Note: the PDK is modified. The flow below ran on ASAP7 with modified .lib files, in which the cells' delays, pin capacitances and power were randomly rescaled. The results are therefore not those of the original ASAP7. The other PDK files (.lef, .gds, wire RC) are unchanged.

$ cat src/rtl/enigma_stream_ctrl.sv
`default_nettype none
// +--------------------------------------------------------------------------+
// | enigma_stream_ctrl                                                       |
// | ASCII byte-stream front end that sequences a three-rotor Enigma core.   |
// | Revision: 1.0                                                            |
// +--------------------------------------------------------------------------+
module enigma_stream_ctrl #(
    parameter logic PASS_NONALPHA = 1'b1
) (
    input  logic        clk,
    input  logic        reset,
    input  logic        cfg_valid,
    input  logic [4:0]  cfg_pos_r1,
    input  logic [4:0]  cfg_pos_r2,
    input  logic [4:0]  cfg_pos_r3,
    output logic        cfg_ready,
    output logic        cfg_err,
    input  logic        in_valid,
    input  logic [7:0]  in_data,
    output logic        in_ready,
    output logic        out_valid,
    output logic [7:0]  out_data,
    input  logic        out_ready,
    output logic        core_load,
    output logic [4:0]  core_pos_r1,
    output logic [4:0]  core_pos_r2,
    output logic [4:0]  core_pos_r3,
    output logic        core_step,
    output logic [4:0]  core_char,
    input  logic [4:0]  core_char_out,
    output logic [15:0] char_count
);

    typedef enum logic [2:0] {
        S_UNCFG = 3'd0,
        S_READY = 3'd1,
        S_STEP  = 3'd2,
        S_ENC   = 3'd3,
        S_OUT   = 3'd4
    } state_t;

    localparam logic [7:0] c_ASCII_A = 8'h41;
    localparam logic [7:0] c_ASCII_LA = 8'h61;

    state_t      r_state;
    logic        r_cfg_err;
    logic        r_core_load;
    logic [4:0]  r_pos_r1;
    logic [4:0]  r_pos_r2;
    logic [4:0]  r_pos_r3;
    logic [4:0]  r_idx;
    logic [7:0]  r_out_data;
    logic [15:0] r_char_count;

    logic        w_cfg_ready;
    logic        w_in_ready;
    logic        w_cfg_accept;
    logic        w_cfg_legal;
    logic        w_byte_accept;
    logic        w_is_upper;
    logic        w_is_lower;
    logic [4:0]  w_idx;

    assign w_cfg_ready   = (r_state == S_UNCFG) || (r_state == S_READY);
    // A pending config always takes priority over a pending byte.
    assign w_in_ready    = (r_state == S_READY) && !cfg_valid;
    assign w_cfg_accept  = cfg_valid && w_cfg_ready;
    assign w_cfg_legal   = (cfg_pos_r1 <= 5'd25) && (cfg_pos_r2 <= 5'd25) && (cfg_pos_r3 <= 5'd25);
    assign w_byte_accept = in_valid && w_in_ready;
    assign w_is_upper    = (in_data >= 8'h41) && (in_data <= 8'h5A);
    assign w_is_lower    = (in_data >= 8'h61) && (in_data <= 8'h7A);
    assign w_idx         = w_is_upper ? 5'(in_data - c_ASCII_A) : 5'(in_data - c_ASCII_LA);

    always_ff @(posedge clk) begin
        if (reset) begin
            r_state      <= S_UNCFG;
            r_cfg_err    <= 1'b0;
            r_core_load  <= 1'b0;
            r_pos_r1     <= 5'd0;
            r_pos_r2     <= 5'd0;
            r_pos_r3     <= 5'd0;
            r_idx        <= 5'd0;
            r_out_data   <= 8'h00;
            r_char_count <= 16'd0;
        end else begin
            r_cfg_err   <= 1'b0;
            r_core_load <= 1'b0;
            case (r_state)
                S_UNCFG, S_READY: begin
                    if (w_cfg_accept) begin
                        if (w_cfg_legal) begin
                            r_pos_r1     <= cfg_pos_r1;
                            r_pos_r2     <= cfg_pos_r2;
                            r_pos_r3     <= cfg_pos_r3;
                            r_core_load  <= 1'b1;
                            r_char_count <= 16'd0;
                            r_state      <= S_READY;
                        end else begin
                            r_cfg_err <= 1'b1;
                        end
                    end else if (w_byte_accept) begin
                        if (w_is_upper || w_is_lower) begin
                            r_idx   <= w_idx;
                            r_state <= S_STEP;
                        end else if (PASS_NONALPHA) begin
                            r_out_data <= in_data;
                            r_state    <= S_OUT;
                        end
                    end
                end
                S_STEP: r_state <= S_ENC;
                // The rotors advanced at the S_STEP edge, so core_char_out is now valid.
                S_ENC: begin
                    r_out_data   <= c_ASCII_A + {3'b000, core_char_out};
                    r_char_count <= r_char_count + 16'd1;
                    r_state      <= S_OUT;
                end
                S_OUT: begin
                    if (out_ready) begin
                        r_state <= S_READY;
                    end
                end
                default: r_state <= S_UNCFG;
            endcase
        end
    end

    assign cfg_ready   = w_cfg_ready;
    assign cfg_err     = r_cfg_err;
    assign in_ready    = w_in_ready;
    assign out_valid   = (r_state == S_OUT);
    assign out_data    = r_out_data;
    assign core_load   = r_core_load;
    assign core_pos_r1 = r_pos_r1;
    assign core_pos_r2 = r_pos_r2;
    assign core_pos_r3 = r_pos_r3;
    assign core_step   = (r_state == S_STEP);
    assign core_char   = r_idx;
    assign char_count  = r_char_count;

endmodule
`default_nettype wire
$ cat config.mk
export PLATFORM = asap7
export DESIGN_NAME = enigma_stream_ctrl
export DESIGN_NICKNAME = d
export VERILOG_FILES = /design/src/rtl/enigma_stream_ctrl.sv
export SDC_FILE = /design/constraint.sdc
export NUM_CORES = 1
export LEC_CHECK = 0
export BUFFER_PORTS_ARGS = -buffer_cell BUFx4_ASAP7_75t_R
export CAP_MARGIN = 20
export CORE_AREA = 1.5 1.5 10.2 10.4
export CORNER = TC
export CTS_BUF_LIST = BUFx4_ASAP7_75t_R
export CTS_CLUSTER_DIAMETER = 15
export DETAILED_ROUTE_END_ITERATION = 12
export DIE_AREA = 0 0 11.7 11.9
export GPL_ROUTABILITY_DRIVEN = 0
export PLACE_DENSITY = 0.84
export SYNTH_ARGS = -nofsm -noshare
export SYNTH_HDL_FRONTEND = slang
export SYNTH_SLANG_ARGS = --single-unit
export TC_NLDM_LIB_FILES = /design/modified/asap7sc7p5t_AO_RVT_TT_nldm_211120.lib /design/modified/asap7sc7p5t_INVBUF_RVT_TT_nldm_220122.lib /design/modified/asap7sc7p5t_OA_RVT_TT_nldm_211120.lib /design/modified/asap7sc7p5t_SIMPLE_RVT_TT_nldm_211120.lib /design/modified/asap7sc7p5t_SEQ_RVT_TT_nldm_220123.lib
$ cat constraint.sdc
# times in ps, capacitances in fF
create_clock -name clk -period 250 [get_ports clk]
set_input_delay 50 -clock clk [delete_from_list [all_inputs] [get_ports clk]]
set_output_delay 50 -clock clk [all_outputs]
set_load 1 [all_outputs]
$ cat asap7_excerpts/config.mk
# Some lines of asap7/config.mk
# A value set with ?= is a default, which the design's own settings replace.
export DONT_USE_CELLS          = *x1p*_ASAP7* *xp*_ASAP7*
export DONT_USE_CELLS          += SDF* ICG*
export IO_PLACER_H             ?= M4
export IO_PLACER_V             ?= M5
export MIN_ROUTING_LAYER       ?= M2
export MIN_CLK_ROUTING_LAYER   ?= M4
export MAX_ROUTING_LAYER       ?= M7
$ cat asap7_excerpts/tech.lef
# Some lines of asap7/lef/asap7_tech_1x_201209.lef
LAYER M2
  TYPE ROUTING ;
  DIRECTION HORIZONTAL ;
  WIDTH 0.018 ;
  PITCH 0.045 0.036 ;
END M2
LAYER M3
  TYPE ROUTING ;
  DIRECTION VERTICAL ;
  PITCH 0.036 ;
  WIDTH 0.018 ;
END M3
LAYER M4
  TYPE ROUTING ;
  DIRECTION HORIZONTAL ;
  PITCH 0.048 ;
  WIDTH 0.024 ;
END M4
LAYER M5
  TYPE ROUTING ;
  DIRECTION VERTICAL ;
  PITCH 0.048 ;
  WIDTH 0.024 ;
END M5
LAYER M6
  TYPE ROUTING ;
  DIRECTION HORIZONTAL ;
  PITCH 0.064 ;
  WIDTH 0.032 ;
END M6
LAYER M7
  TYPE ROUTING ;
  DIRECTION VERTICAL ;
  PITCH 0.064 ;
  WIDTH 0.032 ;
  TYPE ROUTING ;
  DIRECTION VERTICAL ;
END M7
# Some lines of asap7/lef/asap7sc7p5t_28_R_1x_220121a.lef
SITE asap7sc7p5t
  CLASS CORE ;
  SIZE 0.054 BY 0.270 ;
END asap7sc7p5t
$ cat asap7_excerpts/setRC.tcl
# Some lines of asap7/setRC.tcl
# kohm/um and fF/um, for estimates until the routed wires are extracted.
set_layer_rc -layer M2 -resistance 4.62311E-02 -capacitance 1.84542E-01
set_layer_rc -layer M3 -resistance 3.63251E-02 -capacitance 1.53955E-01
set_layer_rc -layer M4 -resistance 2.03083E-02 -capacitance 1.89434E-01
set_layer_rc -layer M5 -resistance 1.93005E-02 -capacitance 1.71593E-01
set_layer_rc -layer M6 -resistance 1.18619E-02 -capacitance 1.76146E-01
set_layer_rc -layer M7 -resistance 1.25311E-02 -capacitance 1.47030E-01
set_wire_rc -signal -resistance 3.23151E-02 -capacitance 1.73323E-01
set_wire_rc -clock -resistance 5.13971E-02 -capacitance 1.44549E-01
$ cat asap7_excerpts/modified/cells.lib
/* modified .lib: these are not the original PDK's values */
/* An excerpt, not the whole library; the values are the modified ones that the flow read. Cells:
   for some kinds of gate, the type with the most total area after synthesis of the first run. It
   also covers part of the worst setup path after layout of the first run. Some of that path's arcs
   have their delay table, with only the index points near the path's slews and loads. Further
   tables are examples, with their first few index points only. Units and nominal conditions, the
   same in each file, are given once. Other cells, attributes and tables are omitted. */
/* /design/modified/asap7sc7p5t_AO_RVT_TT_nldm_211120.lib (modified) */
library (asap7sc7p5t_AO_RVT_TT_nldm_211120) {
  delay_model : table_lookup;
  capacitive_load_unit (1,ff);
  leakage_power_unit : "1pW";
  time_unit : "1ps";
  voltage_unit : "1V";
  nom_voltage : 0.7;
  lu_table_template (delay_template_7x7_x1) {
    variable_1 : input_net_transition;
    variable_2 : total_output_net_capacitance;
  }
  cell (AO21x1_ASAP7_75t_R) {
    area : 0.08748;
    leakage_power () {
      value : 152.88;
    }
    pin (Y) {
      direction : output;
      function : "(A1 * A2) + (B)";
      timing () {
        related_pin : "A1";
        timing_sense : positive_unate;
        timing_type : combinational;
        cell_rise (delay_template_7x7_x1) {
          index_1 ("5, 10, 20");
          index_2 ("0.72, 1.44, 2.88");
          values ( \
            "11.2751, 13.4881, 17.5094", \
            "12.0243, 14.2362, 18.2538", \
            "13.4005, 15.6148, 19.6405" \
          );
        }
      }
    }
    pin (A1) {
      direction : input;
      capacitance : 0.505983;
      rise_capacitance : 0.505983;
      fall_capacitance : 0.498206;
    }
    pin (A2) {
      direction : input;
      capacitance : 0.518718;
      rise_capacitance : 0.518718;
      fall_capacitance : 0.518345;
    }
    pin (B) {
      direction : input;
      capacitance : 0.519371;
      rise_capacitance : 0.513704;
      fall_capacitance : 0.519371;
    }
  }
}
/* /design/modified/asap7sc7p5t_INVBUF_RVT_TT_nldm_220122.lib (modified) */
library (asap7sc7p5t_INVBUF_RVT_TT_nldm_211120) {
  lu_table_template (delay_template_7x7_x1) {
    variable_1 : input_net_transition;
    variable_2 : total_output_net_capacitance;
  }
  power_lut_template (power_template_7x7_x1) {
    variable_1 : input_transition_time;
    variable_2 : total_output_net_capacitance;
  }
  cell (BUFx2_ASAP7_75t_R) {
    area : 0.0729;
    leakage_power () {
      value : 110.505;
    }
    pin (Y) {
      direction : output;
      function : "A";
      internal_power () {
        related_pin : "A";
        rise_power (power_template_7x7_x1) {
          index_1 ("5, 10, 20");
          index_2 ("1.44, 2.88");
          values ( \
            "0.158152, 0.165715", \
            "0.154835, 0.16177", \
            "0.147931, 0.152358" \
          );
        }
      }
    }
    pin (A) {
      direction : input;
      capacitance : 0.42208;
      rise_capacitance : 0.42208;
      fall_capacitance : 0.422042;
    }
  }
  cell (BUFx4_ASAP7_75t_R) {
    area : 0.10206;
    pin (Y) {
      direction : output;
      function : "A";
      timing () {
        related_pin : "A";
        timing_sense : positive_unate;
        timing_type : combinational;
        cell_fall (delay_template_7x7_x1) {
          index_1 ("10, 20");
          index_2 ("2.88, 5.76");
          values ( \
            "20.9206, 23.6395", \
            "23.6044, 26.3327" \
          );
        }
      }
    }
    pin (A) {
      direction : input;
      capacitance : 0.425613;
      rise_capacitance : 0.425613;
      fall_capacitance : 0.425489;
    }
  }
  cell (INVx1_ASAP7_75t_R) {
    area : 0.04374;
    leakage_power () {
      value : 48.0893;
    }
    pin (Y) {
      direction : output;
      function : "!A";
      timing () {
        related_pin : "A";
        timing_sense : negative_unate;
        timing_type : combinational;
        cell_rise (delay_template_7x7_x1) {
          index_1 ("5, 10, 20");
          index_2 ("0.72, 1.44");
          values ( \
            "4.21336, 6.00316", \
            "5.30661, 7.0857", \
            "7.07185, 9.31385" \
          );
        }
      }
    }
    pin (A) {
      direction : input;
      capacitance : 0.626127;
      rise_capacitance : 0.626127;
      fall_capacitance : 0.625843;
    }
  }
}
/* /design/modified/asap7sc7p5t_OA_RVT_TT_nldm_211120.lib (modified) */
library (asap7sc7p5t_OA_RVT_TT_nldm_211120) {
  lu_table_template (delay_template_7x7_x1) {
    variable_1 : input_net_transition;
    variable_2 : total_output_net_capacitance;
  }
  power_lut_template (power_template_7x7_x1) {
    variable_1 : input_transition_time;
    variable_2 : total_output_net_capacitance;
  }
  cell (OA211x2_ASAP7_75t_R) {
    area : 0.11664;
    leakage_power () {
      value : 106.159;
    }
    pin (Y) {
      direction : output;
      function : "(A1 * B * C) + (A2 * B * C)";
      timing () {
        related_pin : "A1";
        timing_sense : positive_unate;
        timing_type : combinational;
        cell_rise (delay_template_7x7_x1) {
          index_1 ("5, 10");
          index_2 ("1.44, 2.88, 5.76");
          values ( \
            "20.5789, 23.8539, 29.3219", \
            "21.6811, 24.9602, 30.4217" \
          );
        }
      }
      internal_power () {
        related_pin : "C";
        when : "(!A1 * A2 * B)";
        rise_power (power_template_7x7_x1) {
          index_1 ("5, 10");
          index_2 ("1.44, 2.88");
          values ( \
            "0.262729, 0.271359", \
            "0.259978, 0.268802" \
          );
        }
      }
    }
    pin (A1) {
      direction : input;
      capacitance : 0.444164;
      rise_capacitance : 0.439642;
      fall_capacitance : 0.444164;
    }
    pin (A2) {
      direction : input;
      capacitance : 0.470386;
      rise_capacitance : 0.470152;
      fall_capacitance : 0.470386;
    }
    pin (B) {
      direction : input;
      capacitance : 0.358369;
      rise_capacitance : 0.358369;
      fall_capacitance : 0.35267;
    }
    pin (C) {
      direction : input;
      capacitance : 0.368053;
      rise_capacitance : 0.368053;
      fall_capacitance : 0.360229;
    }
  }
}
/* /design/modified/asap7sc7p5t_SIMPLE_RVT_TT_nldm_211120.lib (modified) */
library (asap7sc7p5t_SIMPLE_RVT_TT_nldm_211120) {
  lu_table_template (delay_template_7x7_x1) {
    variable_1 : input_net_transition;
    variable_2 : total_output_net_capacitance;
  }
  cell (AND3x1_ASAP7_75t_R) {
    area : 0.08748;
    leakage_power () {
      value : 77.5852;
    }
    pin (Y) {
      direction : output;
      function : "(A * B * C)";
      timing () {
        related_pin : "A";
        timing_sense : positive_unate;
        timing_type : combinational;
        cell_rise (delay_template_7x7_x1) {
          index_1 ("5, 10");
          index_2 ("0.72, 1.44");
          values ( \
            "17.7416, 20.8053", \
            "18.7912, 21.8932" \
          );
        }
      }
    }
    pin (A) {
      direction : input;
      capacitance : 0.518984;
      rise_capacitance : 0.51841;
      fall_capacitance : 0.518984;
    }
    pin (B) {
      direction : input;
      capacitance : 0.486653;
      rise_capacitance : 0.486653;
      fall_capacitance : 0.476169;
    }
    pin (C) {
      direction : input;
      capacitance : 0.486015;
      rise_capacitance : 0.486015;
      fall_capacitance : 0.474564;
    }
  }
  cell (NAND2x1_ASAP7_75t_R) {
    area : 0.08748;
    leakage_power () {
      value : 52.0042;
    }
    pin (Y) {
      direction : output;
      function : "(!A) + (!B)";
      timing () {
        related_pin : "A";
        timing_sense : negative_unate;
        timing_type : combinational;
        cell_rise (delay_template_7x7_x1) {
          index_1 ("10, 20, 40, 80");
          index_2 ("1.44, 2.88");
          values ( \
            "12.7294, 17.5696", \
            "15.7538, 20.654", \
            "21.2691, 27.002", \
            "29.2719, 36.9198" \
          );
        }
      }
    }
    pin (A) {
      direction : input;
      capacitance : 0.81195;
      rise_capacitance : 0.81195;
      fall_capacitance : 0.782256;
    }
    pin (B) {
      direction : input;
      capacitance : 0.812071;
      rise_capacitance : 0.810851;
      fall_capacitance : 0.812071;
    }
  }
  cell (NOR2x1_ASAP7_75t_R) {
    area : 0.08748;
    leakage_power () {
      value : 50.0583;
    }
    pin (Y) {
      direction : output;
      function : "(!A * !B)";
      timing () {
        related_pin : "B";
        timing_sense : negative_unate;
        timing_type : combinational;
        cell_fall (delay_template_7x7_x1) {
          index_1 ("10, 20");
          index_2 ("0.72, 1.44");
          values ( \
            "7.24871, 9.23336", \
            "9.34568, 11.8673" \
          );
        }
      }
    }
    pin (A) {
      direction : input;
      capacitance : 0.801088;
      rise_capacitance : 0.770994;
      fall_capacitance : 0.801088;
    }
    pin (B) {
      direction : input;
      capacitance : 0.813744;
      rise_capacitance : 0.813744;
      fall_capacitance : 0.811768;
    }
  }
  cell (OR2x2_ASAP7_75t_R) {
    area : 0.08748;
    pin (Y) {
      direction : output;
      function : "(A) + (B)";
      timing () {
        related_pin : "B";
        timing_sense : positive_unate;
        timing_type : combinational;
        cell_rise (delay_template_7x7_x1) {
          index_1 ("20, 40");
          index_2 ("1.44, 2.88");
          values ( \
            "20.1804, 23.1422", \
            "25.0861, 28.1111" \
          );
        }
      }
    }
    pin (A) {
      direction : input;
      capacitance : 0.456045;
      rise_capacitance : 0.445912;
      fall_capacitance : 0.456045;
    }
    pin (B) {
      direction : input;
      capacitance : 0.468688;
      rise_capacitance : 0.468688;
      fall_capacitance : 0.467603;
    }
  }
  cell (OR4x1_ASAP7_75t_R) {
    area : 0.10206;
    leakage_power () {
      value : 87.0504;
    }
    pin (Y) {
      direction : output;
      function : "(A) + (B) + (C) + (D)";
    }
    pin (A) {
      direction : input;
      capacitance : 0.536558;
      rise_capacitance : 0.536558;
      fall_capacitance : 0.533248;
    }
    pin (B) {
      direction : input;
      capacitance : 0.496669;
      rise_capacitance : 0.486967;
      fall_capacitance : 0.496669;
    }
    pin (C) {
      direction : input;
      capacitance : 0.492999;
      rise_capacitance : 0.483326;
      fall_capacitance : 0.492999;
    }
    pin (D) {
      direction : input;
      capacitance : 0.510509;
      rise_capacitance : 0.499313;
      fall_capacitance : 0.510509;
    }
  }
  cell (XNOR2x2_ASAP7_75t_R) {
    area : 0.16038;
    leakage_power () {
      value : 290.941;
    }
    pin (Y) {
      direction : output;
      function : "(A * B) + (!A * !B)";
      timing () {
        related_pin : "A";
        timing_sense : positive_unate;
        timing_type : combinational;
        when : "B";
        cell_rise (delay_template_7x7_x1) {
          index_1 ("5, 10");
          index_2 ("1.44, 2.88, 5.76");
          values ( \
            "18.3222, 21.4143, 26.7245", \
            "19.2882, 22.3799, 27.6912" \
          );
        }
      }
    }
    pin (A) {
      direction : input;
      capacitance : 0.885116;
      rise_capacitance : 0.881238;
      fall_capacitance : 0.885116;
    }
    pin (B) {
      direction : input;
      capacitance : 0.855717;
      rise_capacitance : 0.855717;
      fall_capacitance : 0.760551;
    }
  }
}
/* /design/modified/asap7sc7p5t_SEQ_RVT_TT_nldm_220123.lib (modified) */
library (asap7sc7p5t_SEQ_RVT_TT_nldm_220123) {
  lu_table_template (delay_template_7x7) {
    variable_1 : input_net_transition;
    variable_2 : total_output_net_capacitance;
  }
  power_lut_template (passive_power_template_7x1) {
    variable_1 : input_transition_time;
  }
  cell (DFFHQNx1_ASAP7_75t_R) {
    area : 0.2916;
    leakage_power () {
      value : 206.763;
    }
    pin (QN) {
      direction : output;
      function : "IQN";
      timing () {
        related_pin : "CLK";
        timing_sense : non_unate;
        timing_type : rising_edge;
        cell_fall (delay_template_7x7) {
          index_1 ("5, 10, 20");
          index_2 ("2.88, 5.76");
          values ( \
            "48.3348, 58.5244", \
            "49.7601, 59.95", \
            "52.4425, 62.635" \
          );
        }
      }
    }
    pin (CLK) {
      direction : input;
      capacitance : 0.512715;
      rise_capacitance : 0.512424;
      fall_capacitance : 0.512715;
      internal_power () {
        when : "(!D * !QN)";
        fall_power (passive_power_template_7x1) {
          index_1 ("5, 10");
          values ( \
            "0.470546, 0.467732" \
          );
        }
      }
    }
    pin (D) {
      direction : input;
      capacitance : 0.603528;
      rise_capacitance : 0.603528;
      fall_capacitance : 0.600162;
    }
    ff (IQN,IQNN) {
      clocked_on : "CLK";
      next_state : "!D";
    }
  }
}
Results with the modified .lib:
### After elaboration in Yosys (flattened, before gate mapping)

Cells that the tools add are included.

| cells by class | value |
|---|---|
| reductions and logical operators | 19 |
| mux-type cells | 16 |
| eq/ne operators | 12 |
| shift-type cells | 0 |
| $mul | 0 |
| add/sub/neg operators | 4 |
| div/mod/pow operators | 0 |
| magnitude comparators | 7 |
| bitwise gates (word level) | 2 |

Operator list:

| cell | number |
|---|---|
| $mux 16 | 2 |
| $pmux 16 s2 | 1 |
| $mux 8 | 3 |
| $add 16x1->16 const B | 1 |
| $ge 8x7->1 const B | 2 |
| $le 8x7->1 const B | 2 |
| $pmux 8 s2 | 1 |
| $le 5x5->1 const B | 3 |
| $mux 3 | 5 |
| $pmux 3 s4 | 1 |
| $ne 2x2->1 const B | 5 |
| $sub 5x1->5 const B | 2 |
| $reduce_and 3->1 | 3 |
| $add 7x5->8 const A | 1 |
| $reduce_and 4->1 | 2 |
| $logic_and 1x1->1 | 7 |
| $eq 3x2->1 const B | 2 |
| $ne 3x3->1 const B | 2 |
| $mux 5 | 1 |
| $eq 3x1->1 const B | 1 |
| $eq 3x3->1 const B | 1 |
| $logic_not 3->1 | 1 |
| $reduce_or 3->1 | 1 |
| $logic_or 1x1->1 | 2 |
| other kinds (6) | 8 |

| storage, ports and cells | value |
|---|---|
| output and inout port bits | 50 |
| bits in read-only memories | 0 |
| memories kept | 0 |
| input port bits | 33 |
| bits in writable memories | 0 |
| logic and storage cells | 69 |
| bits in registers | 49 |
| latch bits | 0 |

### Logic depth before layout (Yosys ltp)

Gate-level depths: netlist of the first run.

| logic depth | value |
|---|---|
| depth in word-level cells | 7 |
| depth in mapped cells | 8 |
| gate-level depth less buffers | 5 |

### Worst setup path after synthesis of the first run

No wires, ideal clock.

| timing | value |
|---|---|
| path type | reg2reg |
| from | reg r_char_count[4], in the netlist char_count[4] |
| to | reg r_char_count[13], in the netlist char_count[13] |
| arrival time | 210.3 ps |
| clock period less this slack | 218.0 ps |
| setup slack | 32.0 ps |
| library setup time | 7.8 ps |
| stages on the path, launching flop included | 7 |
| path buffers | 1 |
| required time | 242.2 ps |
| cells stage by stage | DFFHQNx1 > OR5x1 > OR4x1 > INVx1 > AND4x1 > OA211x2 > BUFx6f |

| on the way | value |
|---|---|
| cells in the longest elaborated chain, start to end | 2 |

Ends and longest elaborated chain:

| what | RTL line | RTL |
|---|---|---|
| from (decl) | 53 | `logic [15:0] r_char_count;` |
| from (signal assigned) | 115 | `r_char_count <= r_char_count + 16'd1;` |
| $add 16x1->16 | 115 |  |
| $pmux 16 s2 | 88 | `case (r_state)` |

Every way passes these cells.
A chain may end at the register's enable or synchronous reset.

### Final worst setup path of the first run

| timing | value |
|---|---|
| from | reg r_state[1] |
| to | out in_ready |

| on the way | value |
|---|---|
| cells in the longest elaborated chain, start to end | 2 |

Ends and longest elaborated chain:

| what | RTL line | RTL |
|---|---|---|
| from (decl) | 45 | `state_t r_state;` |
| from (signal assigned) | 76 | `r_state <= S_UNCFG;` |
| from (signal assigned) | 97 | `r_state <= S_READY;` |
| from (signal assigned) | 104 | `r_state <= S_STEP;` |
| $eq 3x1->1 | 66 | `assign w_in_ready = (r_state == S_READY) && !cfg_valid;` |
| $logic_and 1x1->1 | 66 |  |
| to (decl) | 20 | `output logic in_ready,` |

Every way passes these cells.

### Cells and area after synthesis of the first run, for the excerpt's cell types

Instances and area:

| cell | number | area (um^2) |
|---|---|---|
| DFFHQNx1 | 49 | 14.288 |
| OA211x2 | 29 | 3.383 |
| BUFx2 | 41 | 2.989 |
| NAND2x1 | 32 | 2.799 |
| INVx1 | 59 | 2.581 |
| AO21x1 | 19 | 1.662 |
| AND3x1 | 14 | 1.225 |
| OR4x1 | 12 | 1.225 |
| XNOR2x2 | 5 | 0.802 |
| NOR2x1 | 7 | 0.612 |
| OR2x2 | 5 | 0.437 |
| types not in the excerpt (22) | 67 | 7.946 |
| total | 339 | 39.949 |

### Slew, load and delay along the final worst setup path of the first run

With extracted wires. A load is pins plus wire; the timer also models wire resistance, so a delay can differ from the table's value at that load.

| launch | value |
|---|---|
| path type | reg2out |
| clock arrival at the launching flip-flop | 41.5 ps |

Arc by arc:

| cell | pins | transitions | input wire delay (ps) | input transition (ps) | output load (fF) | cell delay (ps) |
|---|---|---|---|---|---|---|
| DFFHQNx1 | CLK -> QN | rise -> fall | 0.0 | 19.8 | 4.62 | 58.3 |
| NAND2x1 | A -> Y | fall -> rise | 0.3 | 39.8 | 2.54 | 25.6 |
| OR2x2 | B -> Y | rise -> rise | 0.1 | 28.9 | 1.98 | 23.4 |
| NOR2x1 | B -> Y | rise -> fall | 0.2 | 12.1 | 0.56 | 7.2 |
| BUFx4 | A -> Y | fall -> fall | 0.0 | 16.1 | 1.15 | 20.9 |

| at the end point | value |
|---|---|
| arrival time | 177.7 ps |
| required time | 200.0 ps |
| setup slack | 22.3 ps |

Results with the modified .lib:
==> out/results.ini, run 1 <==
[cts]
hold_buffers=0
clk_latency_ps=43
cts.repair.resized=0
cts_tree=built
clkSinkCount=49
cts_buffers=5
cts_setup_buffers=0
cts_max_level=2
path_clk_slew_ps=24
clockRootBuffer=BUFx4
cts_buffer_depth=2

[floorplan]
die_h_um=11.9
coreArea_um2=74.6
die_x_um=11.7
start_util_pct=53.5
dieArea_um2=139
num_rows=32
num_io_pins=83

[sta]
maxSlewViolCount=0
grt_setup_unrepaired=no
final-hold-violation-count=0
fin_ws_ps=22.3
fin_tns_setup_ps=0
whs_ps=26.2
clock_skew_ps=2.70
setup-violations-final=0
tightest_slew_ps=63.1
fin_crit_sh_pct=91.1
slew_headroom_pct=80.3
period_needed_ps=228
fmax_ghz=4.39

[synth]
synth_comb_area_leader=compound AO/OA/AOI/OAI gates
yosysTopAreaCell=DFFHQNx1
netlist_instances=339
synth_seq_cells=49
ys.warnings.count=1
synth_fa_ha_area_share_pct=0
synth_top_area_share_pct=35.8
synth_area_leaders=DFFHQNx1, OA211x2, BUFx2, NAND2x1, INVx1
netlist_area_um2=39.9
syn_avg_cell_area_um2=0.118
synth-simple-area-share_pct=22.2
synth-xor-area-share_pct=2.81
yosysSeqAreaShare_pct=35.8
synth_nets=372
synth_compound_area_share_pct=23.0
yosysUniqueCellTypes=33

[grt]
grt_pass1_wl_mm=1.29
grt_pass1_vias=2792
grt_usage_pct=7.06
grt_max_degree=27
gr-total-overflow=0

[setup_path]
worstSetupEndpointType=output port
cp-start-kind=flop
critPathTopFamily=flip-flops
setup.worst_path.class=reg -> out
required_ps=200
crit_fanout=7
worstPathArrival_ps=178
path_cells=NAND2x1 > OR2x2 > NOR2x1 > BUFx4
cpPeakStageDelay_ps=58
path_buf_inv=1
slowest_stage=DFFHQNx1

[drt]
drt_pass1_iterations=4
num_vias=2989
wl_m4_um=71
drt-initial-drc-count=112
route.m3.wl_um=386
wl_um=810
post_drt_wl_per_cell_um=1.78
ant_nets=0
viasPerCell=6.58
drc_errors=0
wl_m2_um=295

[min_path]
min_path_type=in -> reg

[layout]
area_delta_synth_final_pct=19.8
fin_util_pct=64.1
drive_gt1_share_pct=38.2
register_area_um2=14.3
final_common_cell=BUFx4
antenna_cells=0
multi_input_area_um2=19.2
nFillCells=387
layout_common_cells=BUFx4, INVx1, DFFHQNx1
layout.nets=423

[power]
power_density_nw_per_um2=8850
leakagePower_nw=41.2
total_power_mw=0.424
max-vdd-ir-drop_uv=2610

[placement]
port_buffers=82
hpwl_um=647
place_ws_ps=16.3

[flow_run]
cap_violations=0

[status]
outcome=finished, final reports clean

cell families (layout without fill, tap and decap cells):
family,count (synthesis),after routing
AND/OR/NAND/NOR,96,96
XOR/XNOR,7,7
buffers and inverters,106,157
flip-flops,49,49
AO/OA/AOI/OAI,81,81
metrics by stage:
stage / instances / area, um^2
after floorplan: 339 / 39.9
after global placement: 447 / 47.2
after detailed placement: 447 / 47.2
after CTS: 454 / 47.9
after global routing: 454 / 47.9
final: 454 / 47.9
routing by layer:
| metal | part of all wire (%) | vias to the layer above | global-route usage [%] |
|---|---|---|---|
| M2 | 36 | 1543 | 14.5 |
| M6 | 0 | 0 | 0 |
| M5 | 7.0 | 0 | 2.80 |
| M4 | 8.8 | 59 | 3.05 |
| M7 | 0 | - | 0 |
| M1 | - | 1207 | - |
| M3 | 48 | 180 | 14.1 |
synth_stat cells:
library cell / n
AOI21x1: 13
AO21x1: 19
AND2x2: 4
BUFx3: 2
OR2x2: 5
BUFx2: 41
OR4x1: 12
OA21x2: 1
OR3x1: 12
NAND2x1: 32
BUFx12f: 1
OA211x2: 29
XOR2x2: 2
AOI22x1: 1
BUFx6f: 2
AND4x1: 3
INVx1: 59
XNOR2x2: 5
BUFx8: 1
DFFHQNx1: 49
AO22x1: 1
AO33x2: 1
AND3x1: 14
OR4x2: 1
NOR2x1: 7
AND5x1: 2
AND2x4: 1
AO221x1: 3
OR5x1: 2
OA33x2: 1
AOI211x1: 2
NAND2x2: 1
OAI21x1: 10
path summary, 6_finish.rpt:
path              slack [ps]  depth (start not counted)          start              to
setup / recovery          22                          4     r_state[1]        in_ready
hold / removal            26                          3     in_data[2]     out_data[2]
setup reg to reg          33                          5  char_count[1]  char_count[13]
hold reg to reg           40                          1    out_data[1]     out_data[1]
final cells by class:
class | count | share of cell area (%)
inverter | 59 | 5.39
clock inverter | 2 | 0.305
clock buffer | 5 | 1.07
sequential | 49 | 29.9
tap | 64 | 3.90
timing repair buffer | 91 | 19.4
multi-input combinational | 184 | 40.1
worst min-delay path, stage by stage:
cell	delay, ps
BUFx4	19
AOI22x1	8
AOI21x1	6
state kept, by name (all words and copies together) (netlist names):
| signal | flops |
|---|---|
| core_pos_r1 | 5 |
| cfg_err | 1 |
| core_load | 1 |
| char_count | 16 |
| out_data | 8 |
| r_state | 3 |
| core_char | 5 |
| core_pos_r2 | 5 |
| core_pos_r3 | 5 |
report_power, final:
group          leakage, nW  switching [mW]  internal (mW)
sequential            9.76         0.00819          0.202
combinational         30.8          0.0401         0.0601
clock                0.628          0.0757         0.0378
Note: power is estimated with default switching activity, not from simulation.
==> inputs of run 2 (changes only) <==
--- a/config.mk
+++ b/config.mk
@@ -7,14 +7,16 @@
 export LEC_CHECK = 0
 export BUFFER_PORTS_ARGS = -buffer_cell BUFx4_ASAP7_75t_R
 export CAP_MARGIN = 20
-export CORE_AREA = 1.5 1.5 10.2 10.4
+export CELL_PAD_IN_SITES_DETAIL_PLACEMENT = 2
+export CELL_PAD_IN_SITES_GLOBAL_PLACEMENT = 2
+export CORE_AREA = 1.5 1.5 12.5 12.7
 export CORNER = TC
 export CTS_BUF_LIST = BUFx4_ASAP7_75t_R
 export CTS_CLUSTER_DIAMETER = 15
 export DETAILED_ROUTE_END_ITERATION = 12
-export DIE_AREA = 0 0 11.7 11.9
+export DIE_AREA = 0 0 14 14.2
 export GPL_ROUTABILITY_DRIVEN = 0
-export PLACE_DENSITY = 0.84
+export PLACE_DENSITY = 0.86
 export SYNTH_ARGS = -nofsm -noshare
 export SYNTH_HDL_FRONTEND = slang
 export SYNTH_SLANG_ARGS = --single-unit
Results with the modified .lib:
==> out/results.ini, run 2 (synthesis results as in run 1) <==
[layout]
final_common_cell=BUFx4
drive_gt1_share_pct=38.8  ; +0.63 points
area_delta_synth_final_pct=21.9
largest_reg_flops=16  ; unchanged
layout.nets=426  ; +0.71%
fin_util_pct=40.1  ; -24 points
antenna_cells=0  ; unchanged
layout_common_cells=BUFx4, INVx1, DFFHQNx1
fin_area_um2=48.7  ; +1.8%

[grt]
grt_pass1_wl_mm=1.53  ; +19%
gr-total-overflow=0  ; unchanged
grt_usage_pct=6.01  ; -1.0 points
grt_pass1_vias=3065  ; +9.8%
grt_max_degree=26  ; -3.7%

[drt]
ant_nets=0  ; unchanged
wl_um=962  ; +19%
wl_m2_um=356  ; +21%
drt_pass1_iterations=4  ; unchanged
drc_errors=0  ; unchanged
num_vias=2992  ; +0.10%
drt-initial-drc-count=51  ; -54%
wl_m4_um=74  ; +4.2%
post_drt_wl_per_cell_um=2.02  ; +13%
route.m3.wl_um=483  ; +25%
viasPerCell=6.29  ; -4.5%

[setup_path]
path_cells=NAND2x1 > OR2x2 > NOR2x1 > BUFx4
path_buf_inv=1  ; unchanged
worstSetupEndpointType=output port
cpPeakStageDelay_ps=60  ; +2 ps
setup.worst_path.class=reg -> out
worstPathArrival_ps=182  ; +5 ps
crit_fanout=7  ; unchanged
critPathTopFamily=flip-flops
cp-start-kind=flop
slowest_stage=DFFHQNx1
required_ps=200  ; about the same
r2r_cells=5  ; unchanged
cp.depth=4  ; unchanged

[placement]
placement.cell_area_um2=47.9  ; +1.5%
hpwl_um=781  ; +21%
port_buffers=82  ; unchanged

[cts]
clk_latency_ps=44  ; about the same
cts.repair.resized=0  ; unchanged
cts_buffer_depth=2  ; unchanged
cts_buffers=5  ; unchanged
clkSinkCount=49  ; unchanged
hold_buffers=0  ; unchanged
cts_setup_buffers=0  ; unchanged
clockRootBuffer=BUFx4
cts_tree=built
cts_max_level=2  ; unchanged
path_clk_slew_ps=23  ; about the same

[floorplan]
die_x_um=14  ; +20%
dieArea_um2=199  ; +43%
coreArea_um2=121  ; +63%
num_rows=41  ; +28%
start_util_pct=32.9  ; -21 points
die_h_um=14.2  ; +19%
num_io_pins=83  ; unchanged

[sta]
setup-violations-final=0  ; unchanged
grt_setup_unrepaired=no
clock_skew_ps=3.41  ; +0.711 ps
maxSlewViolCount=0  ; unchanged
slew_headroom_pct=76.0  ; -4.3 points
tightest_slew_ps=76.9  ; +13.8 ps
whs_ps=25.3  ; -0.876 ps
fin_tns_setup_ps=0  ; unchanged
period_needed_ps=232  ; +4.77 ps
final-hold-violation-count=0  ; unchanged
fmax_ghz=4.30  ; -2.1%
fin_crit_sh_pct=93.0  ; +1.9 points

[power]
p_sw_share_pct=30.8  ; +1.6 points
p_int_mw=0.305  ; +1.6%
power_density_nw_per_um2=9040  ; +2.1%
leakagePower_nw=41.6  ; +0.89%
pwr-share-clk_pct=29.1  ; +2.3 points
power_frac_comb_pct=23.7  ; about the same
max-vdd-ir-drop_uv=3510  ; +35%
p_sw_mw=0.136  ; +9.5%
seqPwrFrac_pct=47.2  ; -2.3 points

[status]
outcome=finished, final reports clean

[min_path]
hold_depth=3  ; unchanged
min_path_type=in -> reg

[flow_run]
cap_violations=0  ; unchanged

-- run 2: changes by cell type in the layout (fill, tap and decap cells not counted), sizes merged --
cell,previous run,this run
BUF,96,99
INV,61,62
-- run 2: per-stage QoR --
stage	power, mW	cells	worst slack [ps]
after floorplan	0.290	339	32.0
after global placement	0.320	468	21.6
after detailed placement	0.322	468	18.9
after CTS	0.445	476	16.0
after global routing	0.456	476	8.43
final	0.440	476	17.6
-- run 2: layout make-up --
class                   instances  area (um^2)
inverters                      59         2.58
flip-flops and latches         49         14.3
multi-input cells             184         19.2
well taps                      82         2.39
repair buffers                 94         9.48
clock inverters                 3        0.262
clock buffers                   5        0.510
fillers                       768         72.7
-- run 2: power by group through the flow --
| stage | registers [mW] | clock network, mW | logic, mW |
|---|---|---|---|
| finish | 0.208 | 0.128 | 0.104 |
| global route | 0.209 | 0.138 | 0.110 |
| CTS | 0.208 | 0.131 | 0.106 |
| detailed placement | 0.216 | 0 | 0.105 |
| global placement | 0.216 | 0 | 0.104 |
| floorplan | 0.215 | 0 | 0.0748 |
-- run 2: worst register-to-register path: stages (launching register included) --
cell and delay (ps):
DFFHQNx1 54, OR5x1 53, OR4x1 47, INVx1 10
AND4x1 24, OA211x2 20
-- run 2: worst paths after layout --
path | slack, ps | endpoint | start
worst max-delay path | 18 | in_ready | r_state[1]
worst min-delay path | 25 | out_data[2] | in_data[2]
worst max register to register | 32 | char_count[13] | char_count[1]
worst min register to register | 40 | out_data[1] | out_data[1]
-- run 2: routing by layer --
layer	vias up	share of wire (%)	track usage, %
M5	0	4.9	2.11
M6	0	0	0
M1	1214	-	-
M3	145	50	12.9
M7	-	0	0
M4	54	7.7	2.56
M2	1579	37	11.7
==> inputs of run 3 (changes only) <==
--- a/config.mk
+++ b/config.mk
@@ -16,6 +16,7 @@
 export DETAILED_ROUTE_END_ITERATION = 12
 export DIE_AREA = 0 0 14 14.2
 export GPL_ROUTABILITY_DRIVEN = 0
+export GPL_TIMING_DRIVEN = 0
 export PLACE_DENSITY = 0.86
 export SYNTH_ARGS = -nofsm -noshare
 export SYNTH_HDL_FRONTEND = slang
Results with the modified .lib:
==> out/results.ini, run 3 (synthesis results as in run 1) <==
[setup_path]
r2r_cells=6  ; +1
slowest_stage=OR5x1
worstPathArrival_ps=271  ; +89 ps
setup.worst_path.class=reg -> reg
crit_fanout=6  ; -1
r2r_start=char_count[4]
required_ps=285  ; +85 ps
r2r_end=char_count[13]
r2r_setup_slack_ps=14  ; -18 ps
path_cells=OR5x1 > OR4x1 > INVx1 > AND4x1 > OA211x2 > BUFx6f
cp-start-kind=flop
cpPeakStageDelay_ps=59  ; -2 ps
worstSetupEndpointType=flop

[sta]
slew_headroom_pct=83.6  ; +7.6 points
clock_skew_ps=3.76  ; +0.349 ps
fin_crit_sh_pct=94.5  ; +1.5 points
maxSlewViolCount=0  ; unchanged
fin_ws_ps=13.8  ; -3.75 ps
fin_tns_setup_ps=0  ; unchanged
setup-violations-final=0  ; unchanged
final-hold-violation-count=0  ; unchanged
tightest_slew_ps=52.5  ; -24.4 ps
whs_ps=22.9  ; -2.43 ps
period_needed_ps=236  ; +3.75 ps
grt_setup_unrepaired=no
fmax_ghz=4.23  ; -1.6%

[min_path]
hold_depth=3  ; unchanged
min_path_type=in -> reg
hold_path_end=out_data[2]
hold_path.startpoint=in_data[2]

[cts]
path_clk_slew_ps=23  ; about the same
cts_tree=built
cts_buffers=5  ; unchanged
cts_setup_buffers=0  ; unchanged
clk_latency_ps=43  ; about the same
hold_buffers=0  ; unchanged
cts.repair.resized=0  ; unchanged
clkSinkCount=49  ; unchanged
clockRootBuffer=BUFx4
cts_buffer_depth=2  ; unchanged
cts_max_level=2  ; unchanged

[drt]
drt_pass1_iterations=4  ; unchanged
wl_m2_um=416  ; +17%
drt-initial-drc-count=60  ; +18%
num_vias=3194  ; +6.8%
viasPerCell=6.29  ; about the same
route.m3.wl_um=517  ; +7.0%
post_drt_wl_per_cell_um=2.09  ; +3.2%
ant_nets=0  ; unchanged
drc_errors=0  ; unchanged
wl_m4_um=73  ; -1.4%
wl_mm=1.06  ; +10%

[layout]
fin_util_pct=42.1  ; +2.0 points
fin_area_um2=51.1  ; +5.0%
largest_reg_flops=16  ; unchanged
stdcell_count=508  ; +6.7%
layout_common_cells=BUFx4, INVx1, DFFHQNx1
final_common_cell=BUFx4
area_delta_synth_final_pct=28.0
drive_gt1_share_pct=43.4  ; +4.6 points
layout.nets=458  ; +7.5%
antenna_cells=0  ; unchanged

[grt]
gr-total-overflow=0  ; unchanged
grt_pass1_wl_mm=1.69  ; +10%
grt_usage_pct=6.62  ; +0.60 points
grt_max_degree=15  ; -42%
grt_pass1_vias=3302  ; +7.7%

[placement]
port_buffers=79  ; -3.7%
placement.cell_area_um2=50.4  ; +5.2%
dp_cells=500  ; +6.8%
hpwl_um=847  ; +8.4%
place_ws_ps=7.36  ; -11.5 ps

[floorplan]
die_h_um=14.2  ; unchanged
coreArea_um2=121  ; unchanged
die_x_um=14  ; unchanged
num_rows=41  ; unchanged
dieArea_um2=199  ; unchanged
start_util_pct=32.9  ; unchanged
num_io_pins=83  ; unchanged

[power]
leakagePower_nw=44.8  ; +7.7%
max-vdd-ir-drop_uv=3020  ; -14%
total_power_mw=0.444  ; +0.76%
power_density_nw_per_um2=8670  ; -4.1%

[status]
outcome=finished, final reports clean

[flow_run]
cap_violations=0  ; unchanged

==> run 3: critical path: cells and delay by family (launching register included) <==
kind | cells | cell delay, ps
buf+inv | 2 | 21
flops | 1 | 57
simple gates | 3 | 129
compound gates | 1 | 21
==> run 3: per-layer routing <==
metal  GRT usage, %  part of all wire (%)
M3             13.6                    49
M6                0                     0
M7                0                     0
M2             14.0                    39
M5             2.22                   5.0
M4             2.38                   6.9
==> run 3: layout make-up <==
| type | instances | area (um^2) |
|---|---|---|
| plain buffers | 47 | 3.89 |
| clock buffers | 6 | 0.612 |
| clock inverters | 2 | 0.131 |
| fillers | 802 | 70.2 |
| inverters | 59 | 2.58 |
| multi-input cells | 184 | 19.2 |
| flip-flops and latches | 49 | 14.3 |
| well taps | 82 | 2.39 |
| repair buffers | 79 | 8.06 |
==> run 3: how the worst max path moves through the flow <==
stage | from | to | slack (ps) | cells after the start
4_1_cts | char_count[4] | char_count[13] | 14 | 6
5_1_grt | char_count[4] | char_count[13] | 7 | 6
3_5_place_dp | cfg_pos_r1[3] | char_count[13] | 7 | 8
3_3_place_gp | cfg_pos_r1[3] | char_count[13] | 7 | 8
6_report | char_count[4] | char_count[13] | 14 | 6
2_1_floorplan | char_count[4] | char_count[13] | 32 | 6
==> run 3: power breakdown <==
group | leakage [nW] | internal (mW) | switching, mW
registers | 9.76 | 0.202 | 0.00632
logic | 34.4 | 0.0668 | 0.0465
clock network | 0.700 | 0.0433 | 0.0790
